This run uses the ASAP7 PDK with modified .lib files. The gates' delay, capacitance and power values were changed, so the results differ from those of the original ASAP7. The other PDK files (.lef, .gds, wire RC) are unchanged.

`src/rtl/rgb_filter_pkg.sv`:
```
// Shared types and constants for the RGB on/off filter controller.
package rgb_filter_pkg;

  localparam int MODE_W    = 3;
  localparam int NUM_MODES = 8;

  // Channel enables {r,g,b} for each mode index. Element 0 is the leftmost entry.
  localparam logic [0:NUM_MODES-1][2:0] MODE_TABLE = {
    3'b111, 3'b100, 3'b010, 3'b001, 3'b110, 3'b011, 3'b101, 3'b000
  };

  typedef enum logic [0:0] {
    ST_IDLE    = 1'b0,
    ST_PENDING = 1'b1
  } state_e;

  // Look up the {r,g,b} enables for a mode index.
  function automatic logic [2:0] mode_rgb(input logic [MODE_W-1:0] idx);
    return MODE_TABLE[idx];
  endfunction

  // Step a mode index forward or back; the index width gives the mod-8 wrap.
  function automatic logic [MODE_W-1:0] step_idx(input logic [MODE_W-1:0] base,
                                                 input logic              fwd);
    return fwd ? (base + MODE_W'(1)) : (base - MODE_W'(1));
  endfunction

endpackage

```
`src/rtl/btn_debounce.sv`:
```
// Button conditioner: 2-FF synchronizer, hold-time debounce and press pulse.
// A button already held when reset releases is ignored until it has been
// seen released, so a held button cannot fake a press after reset.
module btn_debounce #(
  parameter int DEBOUNCE_CYC = 1_000_000
) (
  input  logic clk,
  input  logic reset_n,
  input  logic btn,
  output logic press
);

  localparam int CNT_W = (DEBOUNCE_CYC > 1) ? $clog2(DEBOUNCE_CYC) : 1;
  localparam logic [CNT_W-1:0] CNT_LAST = CNT_W'(DEBOUNCE_CYC - 1);

  logic             sync1_r;
  logic             sync2_r;
  logic [1:0]       prime_r;
  logic             stable_r;
  logic [CNT_W-1:0] cnt_r;
  logic             armed_r;
  logic             press_r;
  logic             accept_s;

  assign accept_s = (sync2_r != stable_r) && (cnt_r == CNT_LAST);

  // Synchronize the raw button and track when the synchronizer output is valid.
  always_ff @(posedge clk or negedge reset_n) begin
    if (!reset_n) begin
      sync1_r <= 1'b0;
      sync2_r <= 1'b0;
      prime_r <= 2'b00;
    end else begin
      sync1_r <= btn;
      sync2_r <= sync1_r;
      prime_r <= {prime_r[0], 1'b1};
    end
  end

  // Count cycles of disagreement and accept the new level once it has held.
  always_ff @(posedge clk or negedge reset_n) begin
    if (!reset_n) begin
      cnt_r    <= '0;
      stable_r <= 1'b0;
    end else if (sync2_r == stable_r) begin
      cnt_r    <= '0;
      stable_r <= stable_r;
    end else if (accept_s) begin
      cnt_r    <= '0;
      stable_r <= sync2_r;
    end else begin
      cnt_r    <= cnt_r + CNT_W'(1);
      stable_r <= stable_r;
    end
  end

  // Arm once a released button is seen, then pulse on each accepted 0->1 change.
  always_ff @(posedge clk or negedge reset_n) begin
    if (!reset_n) begin
      armed_r <= 1'b0;
      press_r <= 1'b0;
    end else begin
      if (prime_r[1] && !sync2_r && !stable_r) begin
        armed_r <= 1'b1;
      end else begin
        armed_r <= armed_r;
      end
      press_r <= accept_s && sync2_r && armed_r;
    end
  end

  assign press = press_r;

endmodule

```
`src/rtl/rgb_filter_ctrl.sv`:
```
// RGB filter mode controller: buttons request a mode, vsync applies it.
module rgb_filter_ctrl
  import rgb_filter_pkg::*;
#(
  parameter int DEBOUNCE_CYC = 1_000_000
) (
  input  logic              clk,
  input  logic              reset_n,
  input  logic              btn_next,
  input  logic              btn_prev,
  input  logic              vsync,
  output logic              sw_r,
  output logic              sw_g,
  output logic              sw_b,
  output logic [MODE_W-1:0] o_mode_idx,
  output logic              o_pending
);

  logic              press_next_s;
  logic              press_prev_s;
  logic              press_any_s;
  logic              vs_sync1_r;
  logic              vs_sync2_r;
  logic              vs_prev_r;
  logic              vs_edge_s;
  state_e            state_r;
  state_e            state_next_s;
  logic [MODE_W-1:0] req_idx_r;
  logic [MODE_W-1:0] req_next_s;
  logic [MODE_W-1:0] applied_r;
  logic [MODE_W-1:0] applied_next_s;
  logic [2:0]        sw_rgb_r;

  btn_debounce #(.DEBOUNCE_CYC(DEBOUNCE_CYC)) u_deb_next (
    .clk     (clk),
    .reset_n (reset_n),
    .btn     (btn_next),
    .press   (press_next_s)
  );

  btn_debounce #(.DEBOUNCE_CYC(DEBOUNCE_CYC)) u_deb_prev (
    .clk     (clk),
    .reset_n (reset_n),
    .btn     (btn_prev),
    .press   (press_prev_s)
  );

  // Simultaneous next and prev presses cancel each other.
  assign press_any_s = press_next_s ^ press_prev_s;
  assign vs_edge_s   = vs_sync2_r & ~vs_prev_r;

  // Synchronize vsync and keep its previous value for rising-edge detection.
  always_ff @(posedge clk or negedge reset_n) begin
    if (!reset_n) begin
      vs_sync1_r <= 1'b0;
      vs_sync2_r <= 1'b0;
      vs_prev_r  <= 1'b0;
    end else begin
      vs_sync1_r <= vsync;
      vs_sync2_r <= vs_sync1_r;
      vs_prev_r  <= vs_sync2_r;
    end
  end

  // Next-state logic: a frame edge applies the request held before any same-cycle press.
  always_comb begin
    state_next_s   = state_r;
    req_next_s     = req_idx_r;
    applied_next_s = applied_r;
    case (state_r)
      ST_IDLE: begin
        if (press_any_s) begin
          req_next_s   = step_idx(applied_r, press_next_s);
          state_next_s = ST_PENDING;
        end else begin
          state_next_s = ST_IDLE;
        end
      end
      ST_PENDING: begin
        if (vs_edge_s) begin
          applied_next_s = req_idx_r;
        end else begin
          applied_next_s = applied_r;
        end
        if (press_any_s) begin
          req_next_s   = step_idx(req_idx_r, press_next_s);
          state_next_s = ST_PENDING;
        end else if (vs_edge_s) begin
          state_next_s = ST_IDLE;
        end else begin
          state_next_s = ST_PENDING;
        end
      end
      default: begin
        state_next_s = ST_IDLE;
      end
    endcase
  end

  // State, request, applied mode and channel enables all update on one edge.
  always_ff @(posedge clk or negedge reset_n) begin
    if (!reset_n) begin
      state_r   <= ST_IDLE;
      req_idx_r <= '0;
      applied_r <= '0;
      sw_rgb_r  <= 3'b111;
    end else begin
      state_r   <= state_next_s;
      req_idx_r <= req_next_s;
      applied_r <= applied_next_s;
      sw_rgb_r  <= mode_rgb(applied_next_s);
    end
  end

  assign sw_r       = sw_rgb_r[2];
  assign sw_g       = sw_rgb_r[1];
  assign sw_b       = sw_rgb_r[0];
  assign o_mode_idx = applied_r;
  assign o_pending  = (state_r == ST_PENDING);

endmodule

```
`config.mk`:
```
export PLATFORM = asap7
export DESIGN_NAME = rgb_filter_ctrl
export DESIGN_NICKNAME = d
export VERILOG_FILES = /design/src/rtl/rgb_filter_pkg.sv /design/src/rtl/btn_debounce.sv /design/src/rtl/rgb_filter_ctrl.sv
export SDC_FILE = /design/constraint.sdc
export NUM_CORES = 1
export LEC_CHECK = 0
export ABC_CLOCK_PERIOD_IN_PS = 310
export BUFFER_PORTS_ARGS = -buffer_cell BUFx2_ASAP7_75t_R
export CAP_MARGIN = 20
export CORE_UTILIZATION = 45
export CORNER = TC
export DETAILED_ROUTE_END_ITERATION = 10
export PLACE_DENSITY_LB_ADDON = 0.25
export SYNTH_ARGS = -nofsm -noshare
export SYNTH_HDL_FRONTEND = slang
export SYNTH_SLANG_ARGS = --single-unit
export TC_NLDM_LIB_FILES = /design/modified/asap7sc7p5t_AO_RVT_TT_nldm_211120.lib /design/modified/asap7sc7p5t_INVBUF_RVT_TT_nldm_220122.lib /design/modified/asap7sc7p5t_OA_RVT_TT_nldm_211120.lib /design/modified/asap7sc7p5t_SIMPLE_RVT_TT_nldm_211120.lib /design/modified/asap7sc7p5t_SEQ_RVT_TT_nldm_220123.lib
```
`constraint.sdc`:
```
# times in ps, capacitances in fF
create_clock -name clk -period 310 [get_ports clk]
set_input_delay 62 -clock clk [delete_from_list [all_inputs] [get_ports clk]]
set_output_delay 62 -clock clk [all_outputs]
set_load 0.5 [all_outputs]
```
`asap7_excerpts/config.mk`:
```
# Excerpt of asap7/config.mk
# A value set with ?= is a default, which the design's own settings replace.
export DONT_USE_CELLS          = *x1p*_ASAP7* *xp*_ASAP7*
export DONT_USE_CELLS          += SDF* ICG*
export IO_PLACER_H             ?= M4
export IO_PLACER_V             ?= M5
export MIN_ROUTING_LAYER       ?= M2
export MIN_CLK_ROUTING_LAYER   ?= M4
export MAX_ROUTING_LAYER       ?= M7
```
`asap7_excerpts/tech.lef`:
```
# Excerpt of asap7/lef/asap7_tech_1x_201209.lef
LAYER M2
  TYPE ROUTING ;
  DIRECTION HORIZONTAL ;
  WIDTH 0.018 ;
  PITCH 0.045 0.036 ;
END M2
LAYER M3
  TYPE ROUTING ;
  DIRECTION VERTICAL ;
  PITCH 0.036 ;
  WIDTH 0.018 ;
END M3
LAYER M4
  TYPE ROUTING ;
  DIRECTION HORIZONTAL ;
  PITCH 0.048 ;
  WIDTH 0.024 ;
END M4
LAYER M5
  TYPE ROUTING ;
  DIRECTION VERTICAL ;
  PITCH 0.048 ;
  WIDTH 0.024 ;
END M5
LAYER M6
  TYPE ROUTING ;
  DIRECTION HORIZONTAL ;
  PITCH 0.064 ;
  WIDTH 0.032 ;
END M6
LAYER M7
  TYPE ROUTING ;
  DIRECTION VERTICAL ;
  PITCH 0.064 ;
  WIDTH 0.032 ;
  TYPE ROUTING ;
  DIRECTION VERTICAL ;
END M7
# Excerpt of asap7/lef/asap7sc7p5t_28_R_1x_220121a.lef
SITE asap7sc7p5t
  CLASS CORE ;
  SIZE 0.054 BY 0.270 ;
END asap7sc7p5t
```
`asap7_excerpts/setRC.tcl`:
```
# Excerpt of asap7/setRC.tcl
# Resistance in kohm and capacitance in fF, per um of wire. Final timing uses extracted values instead.
set_layer_rc -layer M2 -resistance 4.62311E-02 -capacitance 1.84542E-01
set_layer_rc -layer M3 -resistance 3.63251E-02 -capacitance 1.53955E-01
set_layer_rc -layer M4 -resistance 2.03083E-02 -capacitance 1.89434E-01
set_layer_rc -layer M5 -resistance 1.93005E-02 -capacitance 1.71593E-01
set_layer_rc -layer M6 -resistance 1.18619E-02 -capacitance 1.76146E-01
set_layer_rc -layer M7 -resistance 1.25311E-02 -capacitance 1.47030E-01
set_wire_rc -signal -resistance 3.23151E-02 -capacitance 1.73323E-01
set_wire_rc -clock -resistance 5.13971E-02 -capacitance 1.44549E-01
```
`asap7_excerpts/modified/cells.lib`:
```
/* Modified .lib (not the original ASAP7 values) */
/* An excerpt, not the whole library; the values are the modified ones that the flow read. It holds,
   for a selection of cell families, the type with the most total area after synthesis of run 1. It
   also covers part of the worst setup path after layout of run 1. Delay tables are given for some
   arcs of that path, cut to the rows and columns near its slews and loads. The other tables are
   samples, cut to their first index points. Units and nominal conditions, the same in each file,
   are given once. Everything else is left out. */
/* /design/modified/asap7sc7p5t_AO_RVT_TT_nldm_211120.lib (modified) */
library (asap7sc7p5t_AO_RVT_TT_nldm_211120) {
  delay_model : table_lookup;
  capacitive_load_unit (1,ff);
  leakage_power_unit : "1pW";
  time_unit : "1ps";
  voltage_unit : "1V";
  nom_voltage : 0.7;
  lu_table_template (delay_template_7x7_x1) {
    variable_1 : input_net_transition;
    variable_2 : total_output_net_capacitance;
  }
  cell (AOI21x1_ASAP7_75t_R) {
    area : 0.11664;
    leakage_power () {
      value : 50.7836;
    }
    pin (Y) {
      direction : output;
      function : "(!A1 * !B) + (!A2 * !B)";
      timing () {
        related_pin : "A1";
        timing_sense : negative_unate;
        timing_type : combinational;
        cell_rise (delay_template_7x7_x1) {
          index_1 ("5, 10, 20");
          index_2 ("0.36, 0.72");
          values ( \
            "7.73055, 9.17626", \
            "8.91054, 10.3425", \
            "10.6712, 12.395" \
          );
        }
      }
    }
    pin (A1) {
      direction : input;
      capacitance : 0.890016;
    }
    pin (A2) {
      direction : input;
      capacitance : 0.770631;
    }
    pin (B) {
      direction : input;
      capacitance : 0.907496;
    }
  }
}
/* /design/modified/asap7sc7p5t_INVBUF_RVT_TT_nldm_220122.lib (modified) */
library (asap7sc7p5t_INVBUF_RVT_TT_nldm_211120) {
  lu_table_template (delay_template_7x7_x1) {
    variable_1 : input_net_transition;
    variable_2 : total_output_net_capacitance;
  }
  cell (BUFx2_ASAP7_75t_R) {
    area : 0.0729;
    leakage_power () {
      value : 49.1134;
    }
    pin (Y) {
      direction : output;
      function : "A";
      timing () {
        related_pin : "A";
        timing_sense : positive_unate;
        timing_type : combinational;
        cell_rise (delay_template_7x7_x1) {
          index_1 ("5, 10");
          index_2 ("1.44, 2.88");
          values ( \
            "11.826, 14.1413", \
            "13.0674, 15.3341" \
          );
        }
      }
    }
    pin (A) {
      direction : input;
      capacitance : 0.518251;
    }
  }
  cell (INVx1_ASAP7_75t_R) {
    area : 0.04374;
    leakage_power () {
      value : 18.9288;
    }
    pin (Y) {
      direction : output;
      function : "!A";
      timing () {
        related_pin : "A";
        timing_sense : negative_unate;
        timing_type : combinational;
        cell_rise (delay_template_7x7_x1) {
          index_1 ("5, 10");
          index_2 ("0.72, 1.44, 2.88");
          values ( \
            "4.835, 6.88887, 10.9028", \
            "6.08955, 8.13113, 12.119" \
          );
        }
      }
    }
    pin (A) {
      direction : input;
      capacitance : 0.638526;
    }
  }
}
/* /design/modified/asap7sc7p5t_OA_RVT_TT_nldm_211120.lib (modified) */
library (asap7sc7p5t_OA_RVT_TT_nldm_211120) {
  lu_table_template (delay_template_7x7_x1) {
    variable_1 : input_net_transition;
    variable_2 : total_output_net_capacitance;
  }
  cell (OAI21x1_ASAP7_75t_R) {
    area : 0.11664;
    leakage_power () {
      value : 56.034;
    }
    pin (Y) {
      direction : output;
      function : "(!A1 * !A2) + (!B)";
      timing () {
        related_pin : "A2";
        timing_sense : negative_unate;
        timing_type : combinational;
        cell_rise (delay_template_7x7_x1) {
          index_1 ("20, 40, 80");
          index_2 ("0.72, 1.44");
          values ( \
            "14.7246, 17.897", \
            "18.4817, 22.2684", \
            "23.8216, 28.4443" \
          );
        }
      }
    }
    pin (A1) {
      direction : input;
      capacitance : 1.12352;
    }
    pin (A2) {
      direction : input;
      capacitance : 0.962022;
    }
    pin (B) {
      direction : input;
      capacitance : 1.2632;
    }
  }
}
/* /design/modified/asap7sc7p5t_SIMPLE_RVT_TT_nldm_211120.lib (modified) */
library (asap7sc7p5t_SIMPLE_RVT_TT_nldm_211120) {
  lu_table_template (delay_template_7x7_x1) {
    variable_1 : input_net_transition;
    variable_2 : total_output_net_capacitance;
  }
  power_lut_template (power_template_7x7_x1) {
    variable_1 : input_transition_time;
    variable_2 : total_output_net_capacitance;
  }
  cell (AND3x1_ASAP7_75t_R) {
    area : 0.08748;
    leakage_power () {
      value : 39.2964;
    }
    pin (Y) {
      direction : output;
      function : "(A * B * C)";
      internal_power () {
        related_pin : "C";
        rise_power (power_template_7x7_x1) {
          index_1 ("5, 10, 20");
          index_2 ("0.72, 1.44");
          values ( \
            "0.119226, 0.124427", \
            "0.115305, 0.120268", \
            "0.109525, 0.114028" \
          );
        }
      }
    }
    pin (A) {
      direction : input;
      capacitance : 0.55437;
    }
    pin (B) {
      direction : input;
      capacitance : 0.519834;
    }
    pin (C) {
      direction : input;
      capacitance : 0.519153;
    }
  }
  cell (AND3x2_ASAP7_75t_R) {
    area : 0.10206;
    pin (Y) {
      direction : output;
      function : "(A * B * C)";
      timing () {
        related_pin : "C";
        timing_sense : positive_unate;
        timing_type : combinational;
        cell_rise (delay_template_7x7_x1) {
          index_1 ("5, 10, 20, 40");
          index_2 ("1.44, 2.88, 5.76");
          values ( \
            "32.459, 37.2587, 45.2941", \
            "33.5955, 38.4183, 46.4195", \
            "35.6001, 40.4133, 48.4297", \
            "39.2252, 44.0933, 52.1236" \
          );
        }
      }
    }
    pin (A) {
      direction : input;
      capacitance : 0.555031;
    }
    pin (B) {
      direction : input;
      capacitance : 0.517757;
    }
    pin (C) {
      direction : input;
      capacitance : 0.549067;
    }
  }
  cell (NAND2x1_ASAP7_75t_R) {
    area : 0.08748;
    leakage_power () {
      value : 55.6537;
    }
    pin (Y) {
      direction : output;
      function : "(!A) + (!B)";
      timing () {
        related_pin : "A";
        timing_sense : negative_unate;
        timing_type : combinational;
        cell_rise (delay_template_7x7_x1) {
          index_1 ("5, 10");
          index_2 ("0.72, 1.44");
          values ( \
            "8.61299, 11.0733", \
            "10.0368, 12.5778" \
          );
        }
      }
      internal_power () {
        related_pin : "B";
        rise_power (power_template_7x7_x1) {
          index_1 ("5, 10");
          index_2 ("0.72, 1.44");
          values ( \
            "0.292781, 0.304428", \
            "0.281263, 0.290388" \
          );
        }
      }
    }
    pin (A) {
      direction : input;
      capacitance : 0.950576;
    }
    pin (B) {
      direction : input;
      capacitance : 0.950718;
    }
  }
  cell (NOR2x1_ASAP7_75t_R) {
    area : 0.08748;
    leakage_power () {
      value : 64.009;
    }
    pin (Y) {
      direction : output;
      function : "(!A * !B)";
      timing () {
        related_pin : "A";
        timing_sense : negative_unate;
        timing_type : combinational;
        cell_rise (delay_template_7x7_x1) {
          index_1 ("5, 10, 20");
          index_2 ("0.72, 1.44, 2.88");
          values ( \
            "11.7751, 15.3347, 22.3472", \
            "13.6828, 17.2705, 24.3194", \
            "16.7116, 20.7038, 27.7905" \
          );
        }
      }
    }
    pin (A) {
      direction : input;
      capacitance : 0.841142;
    }
    pin (B) {
      direction : input;
      capacitance : 0.854431;
    }
  }
  cell (OR3x1_ASAP7_75t_R) {
    area : 0.08748;
    leakage_power () {
      value : 37.5389;
    }
    pin (Y) {
      direction : output;
      function : "(A) + (B) + (C)";
    }
    pin (A) {
      direction : input;
      capacitance : 0.692066;
    }
    pin (B) {
      direction : input;
      capacitance : 0.647083;
    }
    pin (C) {
      direction : input;
      capacitance : 0.647417;
    }
  }
  cell (OR3x2_ASAP7_75t_R) {
    area : 0.10206;
    pin (Y) {
      direction : output;
      function : "(A) + (B) + (C)";
      timing () {
        related_pin : "A";
        timing_sense : positive_unate;
        timing_type : combinational;
        cell_fall (delay_template_7x7_x1) {
          index_1 ("20, 40");
          index_2 ("5.76, 11.52, 23.04");
          values ( \
            "40.5303, 50.0396, 67.0438", \
            "45.7646, 55.2553, 72.266" \
          );
        }
      }
    }
    pin (A) {
      direction : input;
      capacitance : 0.692008;
    }
    pin (B) {
      direction : input;
      capacitance : 0.644801;
    }
    pin (C) {
      direction : input;
      capacitance : 0.67915;
    }
  }
  cell (OR4x2_ASAP7_75t_R) {
    area : 0.11664;
    pin (Y) {
      direction : output;
      function : "(A) + (B) + (C) + (D)";
      timing () {
        related_pin : "C";
        timing_sense : positive_unate;
        timing_type : combinational;
        cell_fall (delay_template_7x7_x1) {
          index_1 ("20, 40, 80");
          index_2 ("2.88, 5.76, 11.52");
          values ( \
            "45.191, 51.5733, 61.89", \
            "48.5031, 54.8702, 65.1975", \
            "54.6087, 61.1113, 71.5179" \
          );
        }
      }
      timing () {
        related_pin : "D";
        timing_sense : positive_unate;
        timing_type : combinational;
        cell_fall (delay_template_7x7_x1) {
          index_1 ("20, 40");
          index_2 ("2.88, 5.76");
          values ( \
            "45.6215, 52.006", \
            "48.5238, 54.887" \
          );
        }
      }
    }
    pin (A) {
      direction : input;
      capacitance : 0.695275;
    }
    pin (B) {
      direction : input;
      capacitance : 0.645345;
    }
    pin (C) {
      direction : input;
      capacitance : 0.641539;
    }
    pin (D) {
      direction : input;
      capacitance : 0.661913;
    }
  }
  cell (TIEHIx1_ASAP7_75t_R) {
    area : 0.04374;
    leakage_power () {
      value : 0.341965;
    }
    pin (H) {
      direction : output;
      function : "1";
    }
  }
  cell (XOR2x2_ASAP7_75t_R) {
    area : 0.16038;
    leakage_power () {
      value : 86.1462;
    }
    pin (Y) {
      direction : output;
      function : "(A * !B) + (!A * B)";
      timing () {
        related_pin : "A";
        timing_sense : positive_unate;
        timing_type : combinational;
        when : "!B";
        cell_rise (delay_template_7x7_x1) {
          index_1 ("5, 10, 20");
          index_2 ("1.44, 2.88, 5.76");
          values ( \
            "22.3974, 26.1959, 32.7059", \
            "23.5703, 27.3662, 33.8761", \
            "25.7451, 29.5233, 36.0105" \
          );
        }
      }
    }
    pin (A) {
      direction : input;
      capacitance : 0.976087;
    }
    pin (B) {
      direction : input;
      capacitance : 1.03035;
    }
  }
}
/* /design/modified/asap7sc7p5t_SEQ_RVT_TT_nldm_220123.lib (modified) */
library (asap7sc7p5t_SEQ_RVT_TT_nldm_220123) {
  lu_table_template (delay_template_7x7) {
    variable_1 : input_net_transition;
    variable_2 : total_output_net_capacitance;
  }
  power_lut_template (passive_power_template_7x1) {
    variable_1 : input_transition_time;
  }
  cell (DFFASRHQNx1_ASAP7_75t_R) {
    area : 0.37908;
    leakage_power () {
      value : 184.675;
    }
    pin (QN) {
      direction : output;
      function : "IQN";
      timing () {
        related_pin : "CLK";
        timing_sense : non_unate;
        timing_type : rising_edge;
        cell_fall (delay_template_7x7) {
          index_1 ("20, 40");
          index_2 ("2.88, 5.76");
          values ( \
            "49.8913, 59.159", \
            "53.802, 63.0725" \
          );
        }
      }
    }
    pin (CLK) {
      direction : input;
      capacitance : 0.509189;
      internal_power () {
        when : "(!D * !RESETN * !SETN * !QN)";
        rise_power (passive_power_template_7x1) {
          index_1 ("5, 10");
          values ( \
            "0.355129, 0.351264" \
          );
        }
      }
    }
    pin (D) {
      direction : input;
      capacitance : 0.617847;
    }
    pin (RESETN) {
      direction : input;
      capacitance : 0.813769;
    }
    pin (SETN) {
      direction : input;
      capacitance : 1.1874;
    }
    ff (IQN,IQNN) {
      clear : "!SETN";
      clocked_on : "CLK";
      next_state : "!D";
      preset : "!RESETN";
    }
  }
}
```
# results with the modified .lib
**After elaboration in Yosys (flattened, before gate mapping)**

Memories as Yosys holds them, arrays and structs flattened. A register that Yosys moved wholly into a read port is not among the register bits.
Cells that the tools add are included.
W data, S select, Z words.

- Output and inout bits: 7
- Bits of input ports: 5
- Bits in registers: 64
- Memories: 1
- Memory bits (read-only): 24
- Word-level logic and storage cells: 75

Memory list:

| name | depth | bits a word | read ports | clocked after memory_dff | write ports | RTL line | source |
|---|---|---|---|---|---|---|---|
| (no name shown) | 8 | 3 | 1 | 1 | 0 | rgb_filter_pkg.sv:19 | `return MODE_TABLE[idx];` |

- Add/subtract/negate cells: 6
- Muxes and demuxes: 15
- Eq/ne operators: 8
- Bitwise gates (word level): 7
- Reductions and logical operators: 18

Operator list:

| kind | number |
|---|---|
| $mux W20 | 4 |
| $add A20 B1 Y20 const B | 2 |
| $eq A20 B20 Y1 const B | 2 |
| $mux W3 | 6 |
| $logic_and A1 B1 Y1 | 10 |
| $add A3 B1 Y3 const B | 2 |
| $pmux W3 S2 | 1 |
| $reduce_and A2 Y1 | 3 |
| $sub A3 B1 Y3 const B | 2 |
| $logic_not A1 Y1 | 5 |
| $ne A2 B2 Y1 const B | 2 |
| $not A1 Y1 | 4 |
| $not A3 Y4 | 1 |
| $mux W1 | 3 |
| $eq A1 B1 Y1 | 2 |
| $ne A1 B1 Y1 | 2 |
| $pmux W1 S2 | 1 |
| $and A1 B1 Y1 | 1 |
| $xor A1 B1 Y1 | 1 |

**Logic depth before layout (Yosys ltp)**

Gate-level depths: netlist of run 1.

- Depth in word-level cells: 5
- Depth in mapped cells: 7
- Mapped depth without buffers: 5

**Cells and area by module**

Synthesis of run 1 repeated with hierarchy kept, for this count alone.

- Cells, all modules: 350
- Area, all modules: 51.963 sq um

Modules (own cells, without submodules):

| module | seq. area each (sq um) | times used | area an instance (sq um) | cells each |
|---|---|---|---|---|
| btn_debounce | 10.235 | 2 | 19.945 | 131 |
| rgb_filter_ctrl | 4.928 | 1 | 12.072 | 88 |

**Worst setup path before layout of run 1**

OpenSTA, ideal clock, no wires.

- Path type: flip-flop to flip-flop
- Start point: register u_deb_next.cnt_r[0]
- End point: register u_deb_next.cnt_r[19]
- Buffers on the path: 0
- Period minus slack after synthesis: 249.8 ps
- Library setup time: 15.3 ps
- Arrival time: 234.5 ps
- Slack: 60.2 ps
- Required time: 294.7 ps
- Stages on the path, launching flop included: 6
- Cells stage by stage: DFFASRHQNx1 > OR4x2 > OR3x2 > OR4x2 > OAI21x1 > AND3x2

- Word-level cells in the longest chain between the ends: 4
- Elaborated cells between the ends (all ways): 5
- Those cells by class: add/sub: 1; eq/ne: 1; mux: 2; reduce/logical: 1

RTL lines:

| item | RTL line | source |
|---|---|---|
| from (decl) | btn_debounce.sv:20 | `logic [CNT_W-1:0] cnt_r;` |
| from (signal assigned) | btn_debounce.sv:52 | `cnt_r <= cnt_r + CNT_W'(1);` |
| branches (longest 2 deep; another with $add A20 B1 Y20) | n/a |  |
| $mux W20 * | btn_debounce.sv:48 | `end else if (accept_s) begin` |
| $mux W20 * | btn_debounce.sv:45 | `end else if (sync2_r == stable_r) begin` |

Every way passes the cells marked *.
A chain may end at the register's enable or synchronous reset.

**Worst setup path after layout of run 1**

Ends and elaborated chain as after synthesis.

**Cells and area after synthesis of run 1, for the excerpt's cell types**

Cells by type:

| cell | number | area (sq um) |
|---|---|---|
| DFFASRHQNx1 | 65 | 24.640 |
| NAND2x1 | 34 | 2.974 |
| AND3x1 | 30 | 2.624 |
| OR3x1 | 22 | 1.925 |
| INVx1 | 37 | 1.618 |
| XOR2x2 | 8 | 1.283 |
| OAI21x1 | 7 | 0.816 |
| NOR2x1 | 6 | 0.525 |
| BUFx2 | 7 | 0.510 |
| AOI21x1 | 4 | 0.467 |
| OR4x2 | 3 | 0.350 |
| AND3x2 | 1 | 0.102 |
| OR3x2 | 1 | 0.102 |
| TIEHIx1 | 1 | 0.044 |
| types not in the excerpt (21) | 75 | 8.296 |
| all cells | 301 | 46.277 |

**Worst setup path after layout of run 1, arc by arc**

Loads are pin plus wire capacitance. Wire resistance can move a delay away from a plain table lookup.

- Path type: flip-flop to flip-flop
- Launch clock arrival: 41.3 ps

Arc by arc:

| cell | pins | edge in and out | wire delay to the input (ps) | slew at the input (ps) | fanout | load capacitance (fF) | arc delay (ps) | arrival at the output (ps) |
|---|---|---|---|---|---|---|---|---|
| DFFASRHQNx1 | CLK to QN | rise to fall | 0.0 | 24.8 | 6 | 4.96 | 57.4 | 98.7 |
| OR4x2 | D to Y | fall to fall | 0.3 | 37.4 | 6 | 4.87 | 52.3 | 151.2 |
| OR3x2 | A to Y | fall to fall | 0.7 | 26.9 | 8 | 6.39 | 42.8 | 194.8 |
| OR4x2 | C to Y | fall to fall | 1.2 | 28.6 | 4 | 4.14 | 49.3 | 245.3 |
| OAI21x1 | A2 to Y | fall to rise | 0.2 | 23.9 | 1 | 0.63 | 15.1 | 260.5 |
| AND3x2 | C to Y | rise to rise | 0.0 | 18.1 | 1 | 0.80 | 33.1 | 293.7 |

- Arrival time: 293.7 ps
- Required time: 337.0 ps
- Slack: 43.3 ps

# results with the modified .lib
==> flow_metrics.tcl, run 1 <==
set metrics [dict create \
    start_kind "flop" \
    ys_ff_latch 65 \
    critPathMaxFanout 8 \
    arrival_ps 294 \
    max_freq_mhz 3749 \
    fp.dieH_um 12.14 \
    reg2regPathDepth 5 \
    ys_top_cells_by_area "DFFASRHQNx1 (53%), NAND2x1 (6.4%), AND3x1 (5.7%), OR3x1 (4.2%), INVx1 (3.5%)" \
    worst_ep_required_time_ps 337 \
    cts_setup_buffers 0 \
    cp-end-kind "flop" \
    reg2reg_from "u_deb_next.cnt_r[0]" \
    clk_latency_ps 43 \
    cap_viol_max_count 0 \
    fin_skew_ps 5.299 \
    insertedDiodeCount 0 \
    die_area_sq_um 147.4 \
    cts_tree "built" \
    r2r-end "u_deb_next.cnt_r[19]" \
    cts_root_buffer "BUFx2" \
    crit_path_top_delay_cell "DFFASRHQNx1" \
    max_stage_delay_ps 57 \
    slew_violations 0 \
    top_layer "M5" \
    rrSetupSlack_ps 43 \
    final_cell_mix "TIEHIx1 (66), DFFASRHQNx1 (65), INVx1 (37)" \
    placementRows 37 \
    hold_depth 1 \
    min_period_ps 266.7 \
    finalHoldViolations 0 \
    synth.top_cell.area_share_pct 53.25 \
    cts-hold-fix-buffers 0 \
    wirelength_um 675 \
    rsz0062_at_grt "false" \
    fin_tns_setup_ps 0 \
    worst_slew_pin_slew_ps 157.0 \
    clk_pin_slew_ps 25 \
    final_area_sq_um 52.94 \
    grt.total_usage_pct 5.883 \
    fill_cells 555 \
    status "finished, final reports clean" \
    seq_area_frac_synth_pct 53.25 \
    wl_m4_um 37 \
    finalCritPeriodShare_pct 86.04 \
    hp-class "input port to flop" \
    setup_ws_ps 43.28 \
    synth.largest_area_cell "DFFASRHQNx1" \
    ioPinCount 12 \
    cts_buffer_depth 2 \
    grt_pass1_wl_mm 1.153 \
    h-tree-depth 3 \
    crit_path_frequent_cell "OR4x2" \
    setup_violations 0 \
    wl_per_cell_um 1.467 \
    fin_nets 387 \
    synth_cells 301 \
    final_layout_size_suffix_gt1_share_pct 20.73 \
    first_pass_iters 3 \
    worstHoldStart "vsync" \
    crit_path_cell_trace "OR4x2 -> OR3x2 -> OR4x2 -> OAI21x1 -> AND3x2" \
    cts_inserted_buffers 9 \
    dpl-instance-area_sq_um 51.72 \
    overflow 0 \
    via_count 2833 \
    grt_start_max_net_pins 43 \
    ir_drop_mv 2.632 \
    min_to "vs_sync1_r" \
    via_per_inst 6.159 \
    gp_congestion 0.5207 \
    power.density_mw_per_mm2 7529 \
    cts_resized 0 \
    crit_family "simple AND/OR/NAND/NOR gates" \
    die_x_um 12.14 \
    antenna_left 0 \
    hold-worst-slack_ps 18.59 \
    start_util_pct 45.87 \
    yosysWarnings 1 \
    yosysUniqueCellTypes 35 \
    area_delta_synth_final_pct 14.40 \
    crit_buf_inv 0 \
    leakage_nw 16.91 \
    layout_commonest_cell "TIEHIx1" \
    core_sq_um 100.9 \
    drc 0 \
    numPortBuffers 11 \
    clock-sinks 65 \
    synth_area_sq_um 46.28 \
    pre_cts_ws_ps 49.71 \
    grt_pass1_vias 2660 \
    dr_wl_m3_um 338 \
    crit_type "flop to flop" \
    m2Wirelength_um 280 \
    maxSlewHeadroom_pct 50.95 \
    syn_area_per_cell_sq_um 0.1537 \
    hpwl_um 474.8 \
    drtIter0Drc 82 \
]
cell type report:
| type | count | area, sq um | share of cell area [%] |
|---|---|---|---|
| clock inverters | 2 | 0.1458 | 0.2754 |
| tie cells | 66 | 2.887 | 5.453 |
| well taps | 74 | 2.158 | 4.076 |
| clock buffers | 13 | 1.079 | 2.038 |
| inverters | 37 | 1.618 | 3.057 |
| flip-flops and latches | 65 | 24.64 | 46.54 |
| multi-input cells | 190 | 19.38 | 36.60 |
| repair buffers | 13 | 1.035 | 1.955 |
worst max-delay path by stage:
stage,start,end,slack [ps],cells after the start
CTS,u_deb_next.cnt_r[0],u_deb_next.cnt_r[19],45,5
finish,u_deb_next.cnt_r[0],u_deb_next.cnt_r[19],43,5
global route,u_deb_next.cnt_r[0],u_deb_next.cnt_r[19],37,5
global placement,u_deb_next.cnt_r[0],u_deb_next.cnt_r[19],54,5
detailed placement,u_deb_next.cnt_r[0],u_deb_next.cnt_r[19],50,5
floorplan,u_deb_next.cnt_r[0],u_deb_next.cnt_r[19],60,5
worst register-to-register path, stage delays in order (launching register included):
cell and delay (ps):
DFFASRHQNx1 57, OR4x2 53, OR3x2 44, OR4x2 51, OAI21x1 15, AND3x2 33
cell usage after synthesis:
master and number:
DFFASRHQNx1 65, INVx1 37, NAND2x1 34, AND3x1 30, OR3x1 22, AND2x2 14, OR4x1 11, OR2x2 9
AND4x1 8, XOR2x2 8, BUFx2 7, OAI21x1 7, NOR2x1 6, OA21x2 5, XNOR2x2 5, AOI21x1 4
OR5x1 4, OR4x2 3, AO21x1 2, AO221x1 2, AO22x1 2, AOI211x1 2, OR2x4 2, AND2x4 1
AND3x2 1, AND4x2 1, AND5x1 1, AO31x2 1, AO32x1 1, AOI22x1 1, BUFx3 1, OA211x2 1
OR3x2 1, TIEHIx1 1, XNOR2x1 1
registers in the layout (all words and copies together), names as in the netlist, 3 cells and up:
register,count
o_mode_idx,3
req_idx_r,3
sw_rgb_r,3
u_deb_next.cnt_r,20
u_deb_prev.cnt_r,20
per-layer routing:
metal	vias up	global-route usage, %
M1	1110	-
M2	1611	13.53
M3	97	11.57
M4	15	1.344
M5	0	2.585
M6	0	0
M7	-	0
per-stage QoR:
stage,total power (W),utilization (%),std cells
final,0.0003986,52.48,460
after global routing,0.0004097,52.48,460
after CTS,0.0004004,52.48,460
after detailed placement,0.0002392,51.26,445
after global placement,0.0002390,51.26,445
after floorplan,0.0002314,-,366
where the power goes:
group	leakage [nW]	internal, W	switching [W]
registers	6.33	0.000205	0.00000403
clock network	0.450	0.0000756	0.0000899
logic	10.1	0.00000788	0.0000161
cell families (layout without fill, tap and decap cells):
group | count (synthesis) | after routing | synth area share (%)
AOI/OAI and AO/OA | 28 | 28 | 7.530
xor gates and xnor gates | 14 | 14 | 4.883
buffers and inverters | 45 | 65 | 4.789
DFF | 65 | 65 | 53.25
other | 1 | 66 | 0.09452
and+or+nand+nor | 148 | 148 | 29.46
Power figures use the tool's default switching activity.
==> inputs of run 2 (changes only) <==
- CORE_UTILIZATION: 45 -> 30
- TNS_END_PERCENT: not set -> 30
# results with the modified .lib
==> run 2 against run 1 <==
Compared with the run above:
- count of clock-buffer cells in the layout up 1
- critical path depth unchanged
- sequential share of layout area fell by 0.69 points
- maximum frequency is 1.8% higher
- hold slack better by 2.1 ps
- final cell count increased by 3.7%
- power is 11% higher
- via count increased by 0.46%
- non-clock buffer count unchanged
- critical path type unchanged
==> flow_metrics.tcl, run 2 (synthesis gave the netlist of run 1 again) <==
set metrics [dict create \
    core_sq_um 150.2 \
    insertedDiodeCount 0 \
    first_pass_iters 4 \
    crit_path_cell_trace "OR4x2 -> OR3x2 -> OR4x2 -> OAI21x1 -> AND3x2" \
    area_delta_synth_final_pct 16.13 \
    wl_m4_um 39 \
    clk_latency_ps 42 \
    grt_pass1_wl_mm 1.212 \
    reg2reg_from "u_deb_next.cnt_r[0]" \
    overflow 0 \
    fp.dieH_um 14.42 \
    crit_path_top_delay_cell "DFFASRHQNx1" \
    critPathMaxFanout 8 \
    hp-class "input port to flop" \
    die_x_um 14.42 \
    via_count 2846 \
    min_to "u_deb_prev.sync1_r" \
    gp_congestion 0.5357 \
    crit_path_frequent_cell "OR4x2" \
    min_period_ps 262.0 \
    cts_buffer_depth 2 \
    clock-sinks 65 \
    finalCritPeriodShare_pct 84.52 \
    antenna_left 0 \
    cts_resized 0 \
    reg_top3 "u_deb_next.cnt_r (20), u_deb_prev.cnt_r (20)" \
    cts_tree "built" \
    grt_start_max_net_pins 34 \
    cts_inserted_buffers 9 \
    hpwl_um 487.1 \
    rsz0062_at_grt "false" \
    cp-end-kind "flop" \
    hold_depth 1 \
    cts-hold-fix-buffers 0 \
    placementRows 45 \
    ioPinCount 12 \
    grt.total_usage_pct 4.543 \
    grt.busiest_layer "M2" \
    start_kind "flop" \
    wirelength_um 711 \
    via_per_inst 5.966 \
    start_util_pct 30.80 \
    cap_viol_max_count 0 \
    fin_tns_setup_ps 0 \
    final_layout_size_suffix_gt1_share_pct 20.93 \
    clk_pin_slew_ps 16 \
    layout_commonest_cell "TIEHIx1" \
    die_area_sq_um 207.9 \
    leakage_nw 17.10 \
    max_freq_mhz 3817 \
    worst_slew_pin_slew_ps 123.9 \
    crit_type "flop to flop" \
    wl_per_cell_um 1.491 \
    placed_cells 461 \
    fin_skew_ps 2.712 \
    drc 0 \
    dr_wl_m3_um 338 \
    final_cell_mix "TIEHIx1 (66), DFFASRHQNx1 (65), INVx1 (37)" \
    status "finished, final reports clean" \
    maxSlewHeadroom_pct 61.27 \
    worst_ep_required_time_ps 339 \
    finalHoldViolations 0 \
    cts_root_buffer "BUFx4" \
    use_m3_pct 8.348 \
    max_stage_delay_ps 55 \
    numPortBuffers 11 \
    m2_usage_pct 10.27 \
    worstHoldStart "btn_prev" \
    arrival_ps 291 \
    ir_drop_mv 2.008 \
    rrSetupSlack_ps 48 \
    r2r-end "u_deb_next.cnt_r[19]" \
    fin_cells 477 \
    m4_usage_pct 1.516 \
    power.density_mw_per_mm2 8223 \
    fin_nets 387 \
    h-tree-depth 3 \
    reg2regPathDepth 5 \
    grt_pass1_vias 2637 \
    cts_setup_buffers 0 \
    fill_cells 722 \
    m2Wirelength_um 311 \
    setup_violations 0 \
    drtIter0Drc 83 \
    slew_violations 0 \
]
[run 2: changes by cell type in the layout (fill, tap and decap cells not counted)]
cell	delta
BUFx2	-8
BUFx4	+9
[run 2: how the worst max path moves through the flow]
stage | startpoint | endpoint
final | u_deb_next.cnt_r[0] | u_deb_next.cnt_r[19]
after global routing | u_deb_prev.cnt_r[0] | u_deb_prev.cnt_r[17]
after CTS | u_deb_next.cnt_r[0] | u_deb_next.cnt_r[19]
after detailed placement | u_deb_next.cnt_r[0] | u_deb_next.cnt_r[19]
after global placement | u_deb_next.cnt_r[0] | u_deb_next.cnt_r[19]
after floorplan | u_deb_next.cnt_r[0] | u_deb_next.cnt_r[19]
[run 2: per-layer routing]
metal  share of wire [%]  vias up
M3                    48       91
M7                     0        -
M1                     -     1110
M4                   5.5       18
M5                   3.1        0
M6                     0        0
M2                    44     1627
[run 2: final cells by class]
cell class	count	area [sq um]	share of cell area (%)
clock inverters	2	0.1458	0.2713
repair buffers	13	1.035	1.926
well taps	90	2.624	4.883
tie cells	66	2.887	5.372
flip-flops and latches	65	24.64	45.85
inverters	37	1.618	3.011
clock buffers	14	1.414	2.632
multi-input cells	190	19.38	36.06
[run 2: through the flow]
stage                     setup slack (ps)  total power (W)  instance area (sq um)  util [%]  hold slack [ps]
after floorplan                      60.22        0.0002314                  49.12         -            31.41
after global placement               52.72        0.0002394                  52.18     34.73            31.52
after detailed placement             50.46        0.0002396                  52.18     34.73            31.89
after CTS                            49.50        0.0004466                  53.74     35.77            18.76
after global routing                 42.31        0.0004569                  53.74     35.77            16.54
final                                48.00        0.0004419                  53.74     35.77            20.70
[run 2: where the power goes]
group | total, W | switching [W] | leakage, nW | internal [W]
sequential | 0.000211 | 0.00000407 | 6.33 | 0.000207
clock | 0.000207 | 0.0000923 | 0.640 | 0.000115
combinational | 0.0000240 | 0.0000162 | 10.1 | 0.00000787
[run 2: critical path: cells and delay by family (launching register included)]
| family | cells | cell delay, ps |
|---|---|---|
| and+or+nand+nor | 4 | 176 |
| AOI/OAI and AO/OA | 1 | 15 |
| DFF | 1 | 55 |
==> inputs of run 3 (changes only) <==
- ABC_CLOCK_PERIOD_IN_PS: 310 -> 240
- clock period: 310 -> 240 ps (I/O delays scaled with it)
# results with the modified .lib
==> run 3 against run 2 <==
Compared with the run above:
- critical path depth unchanged
- maximum frequency up 11%
- design area rose by 6.2%
- register-to-register slack worse by 44 ps
- setup slack lost 44 ps
- sequential power grew 28%
- power rose by 26%
- hold slack worse by 16 ps
- flip-flop and latch count did not move
- largest cell class unchanged
- non-clock buffer count rose by 35
==> flow_metrics.tcl, run 3 (synthesis gave the netlist of run 1 again) <==
set metrics [dict create \
    crit_buf_inv 0 \
    placed_cells 490 \
    via_count 2986 \
    worst_slew_pin_slew_ps 89.32 \
    gp_congestion 0.5218 \
    arrival_ps 266 \
    crit_path_cell_trace "OR5x1 -> OR4x1 -> OR2x2 -> XOR2x2 -> AND2x2" \
    cts-hold-fix-buffers 0 \
    critPathMaxFanout 5 \
    power.density_mw_per_mm2 9782 \
    insertedDiodeCount 0 \
    wirelength_um 744 \
    setup_ws_ps 3.943 \
    startpoint "u_deb_prev.cnt_r[0]" \
    maxSlewHeadroom_pct 72.09 \
    reg2reg_from "u_deb_prev.cnt_r[0]" \
    start_kind "flop" \
    h-tree-depth 3 \
    rrSetupSlack_ps 4 \
    leakage_nw 19.59 \
    worstHoldStart "vsync" \
    cts_inserted_buffers 9 \
    hpwl_um 527.8 \
    min_to "vs_sync1_r" \
    fp.dieH_um 14.42 \
    finalCritPeriodShare_pct 98.36 \
    layout_commonest_cell "TIEHIx1" \
    finalHoldViolations 0 \
    antenna_left 0 \
    final_layout_size_suffix_gt1_share_pct 27.73 \
    drc 0 \
    fin_nets 422 \
    via_per_inst 5.832 \
    crit_cells 5 \
    final_cell_mix "TIEHIx1 (66), DFFASRHQNx1 (65), INVx1 (37)" \
    crit_type "flop to flop" \
    start_util_pct 30.80 \
    reg2regPathDepth 5 \
    reg_top3 "u_deb_next.cnt_r (20), u_deb_prev.cnt_r (20)" \
    clk_pin_slew_ps 17 \
    max_freq_mhz 4236 \
    cp-end-kind "flop" \
    hold_depth 1 \
    grt.total_usage_pct 4.691 \
    cts_root_buffer "BUFx4" \
    rsz0062_at_grt "true" \
    numPortBuffers 11 \
    max_stage_delay_ps 55 \
    grt_pass1_vias 2762 \
    fin_cells 512 \
    area_delta_synth_final_pct 23.31 \
    wl_per_cell_um 1.453 \
    crit_family "simple AND/OR/NAND/NOR gates" \
    cap_viol_max_count 0 \
    setup_violations 0 \
    worst_ep_required_time_ps 270 \
    drtIter0Drc 61 \
    fin_skew_ps 3.126 \
    r2r-end "u_deb_prev.cnt_r[17]" \
    ioPinCount 12 \
    grt_start_max_net_pins 43 \
    core_sq_um 150.2 \
    clk_latency_ps 43 \
    status "finished, final reports clean" \
    pre_cts_ws_ps -1.999 \
    ir_drop_mv 3.095 \
    die_x_um 14.42 \
    hp-class "input port to flop" \
    min_period_ps 236.1 \
    clock-sinks 65 \
    cts_tree "built" \
    cts_buffer_depth 2 \
    slew_violations 0 \
    grt_pass1_wl_mm 1.258 \
    overflow 0 \
    die_area_sq_um 207.9 \
    crit_path_top_delay_cell "OR5x1" \
    placementRows 45 \
    first_pass_iters 4 \
]
[run 3: cell type report]
| class | count | area, sq um |
|---|---|---|
| tie cells | 66 | 2.887 |
| fillers | 736 | 93.18 |
| well taps | 90 | 2.624 |
| clock inverters | 6 | 0.7144 |
| inverters | 37 | 1.618 |
| repair buffers | 48 | 4.155 |
| multi-input cells | 190 | 19.44 |
| flip-flops and latches | 65 | 24.64 |
| clock buffers | 10 | 0.9914 |
[run 3: power breakdown]
part           leakage, nW   total, W  internal [W]  switching, W
Clock                0.625   0.000249      0.000117      0.000132
Sequential            6.33   0.000270      0.000266    0.00000323
Combinational         12.6  0.0000397     0.0000159     0.0000238
Total                 19.6   0.000558      0.000399      0.000159
[run 3: per-layer routing]
layer / routed length [um] / GRT usage, % / up-vias
M7: 0 / 0 / -
M2: 326 / 10.46 / 1714
M5: 23 / 2.349 / 0
M1: - / - / 1180
M6: 0 / 0 / 0
M3: 360 / 8.843 / 76
M4: 34 / 1.459 / 16
[run 3: stage by stage]
step / util [%] / hold WS, ps / instance area, sq um / setup TNS [ps] / total power [W]
5_1_grt: 37.98 / 0.9517 / 57.07 / -0.3780 / 0.0005770
4_1_cts: 37.69 / 3.093 / 56.63 / -2.422 / 0.0005645
2_1_floorplan: - / 29.60 / 49.12 / -9.292 / 0.0002989
3_3_place_gp: 36.46 / 31.49 / 54.78 / 0 / 0.0003139
3_5_place_dp: 36.46 / 31.60 / 54.78 / -3.258 / 0.0003140
6_report: 37.98 / 4.913 / 57.07 / 0 / 0.0005582
[run 3: repair_timing]
action / in CTS / in global routing
hold endpoints to repair: 0 / 0
endpoints found under the setup margin: 5 / 7
setup buffers: 1 / 5
resized for setup: 1 / 0
pin swaps: 1 / 9
[run 3: worst max path at each step]
stage,end,slack [ps]
2_1_floorplan,u_deb_next.cnt_r[19],-9
3_3_place_gp,u_deb_prev.cnt_r[19],0.8
3_5_place_dp,u_deb_prev.cnt_r[17],-2
4_1_cts,u_deb_prev.cnt_r[19],-2
5_1_grt,u_deb_prev.cnt_r[17],-0.4
6_report,u_deb_prev.cnt_r[17],4
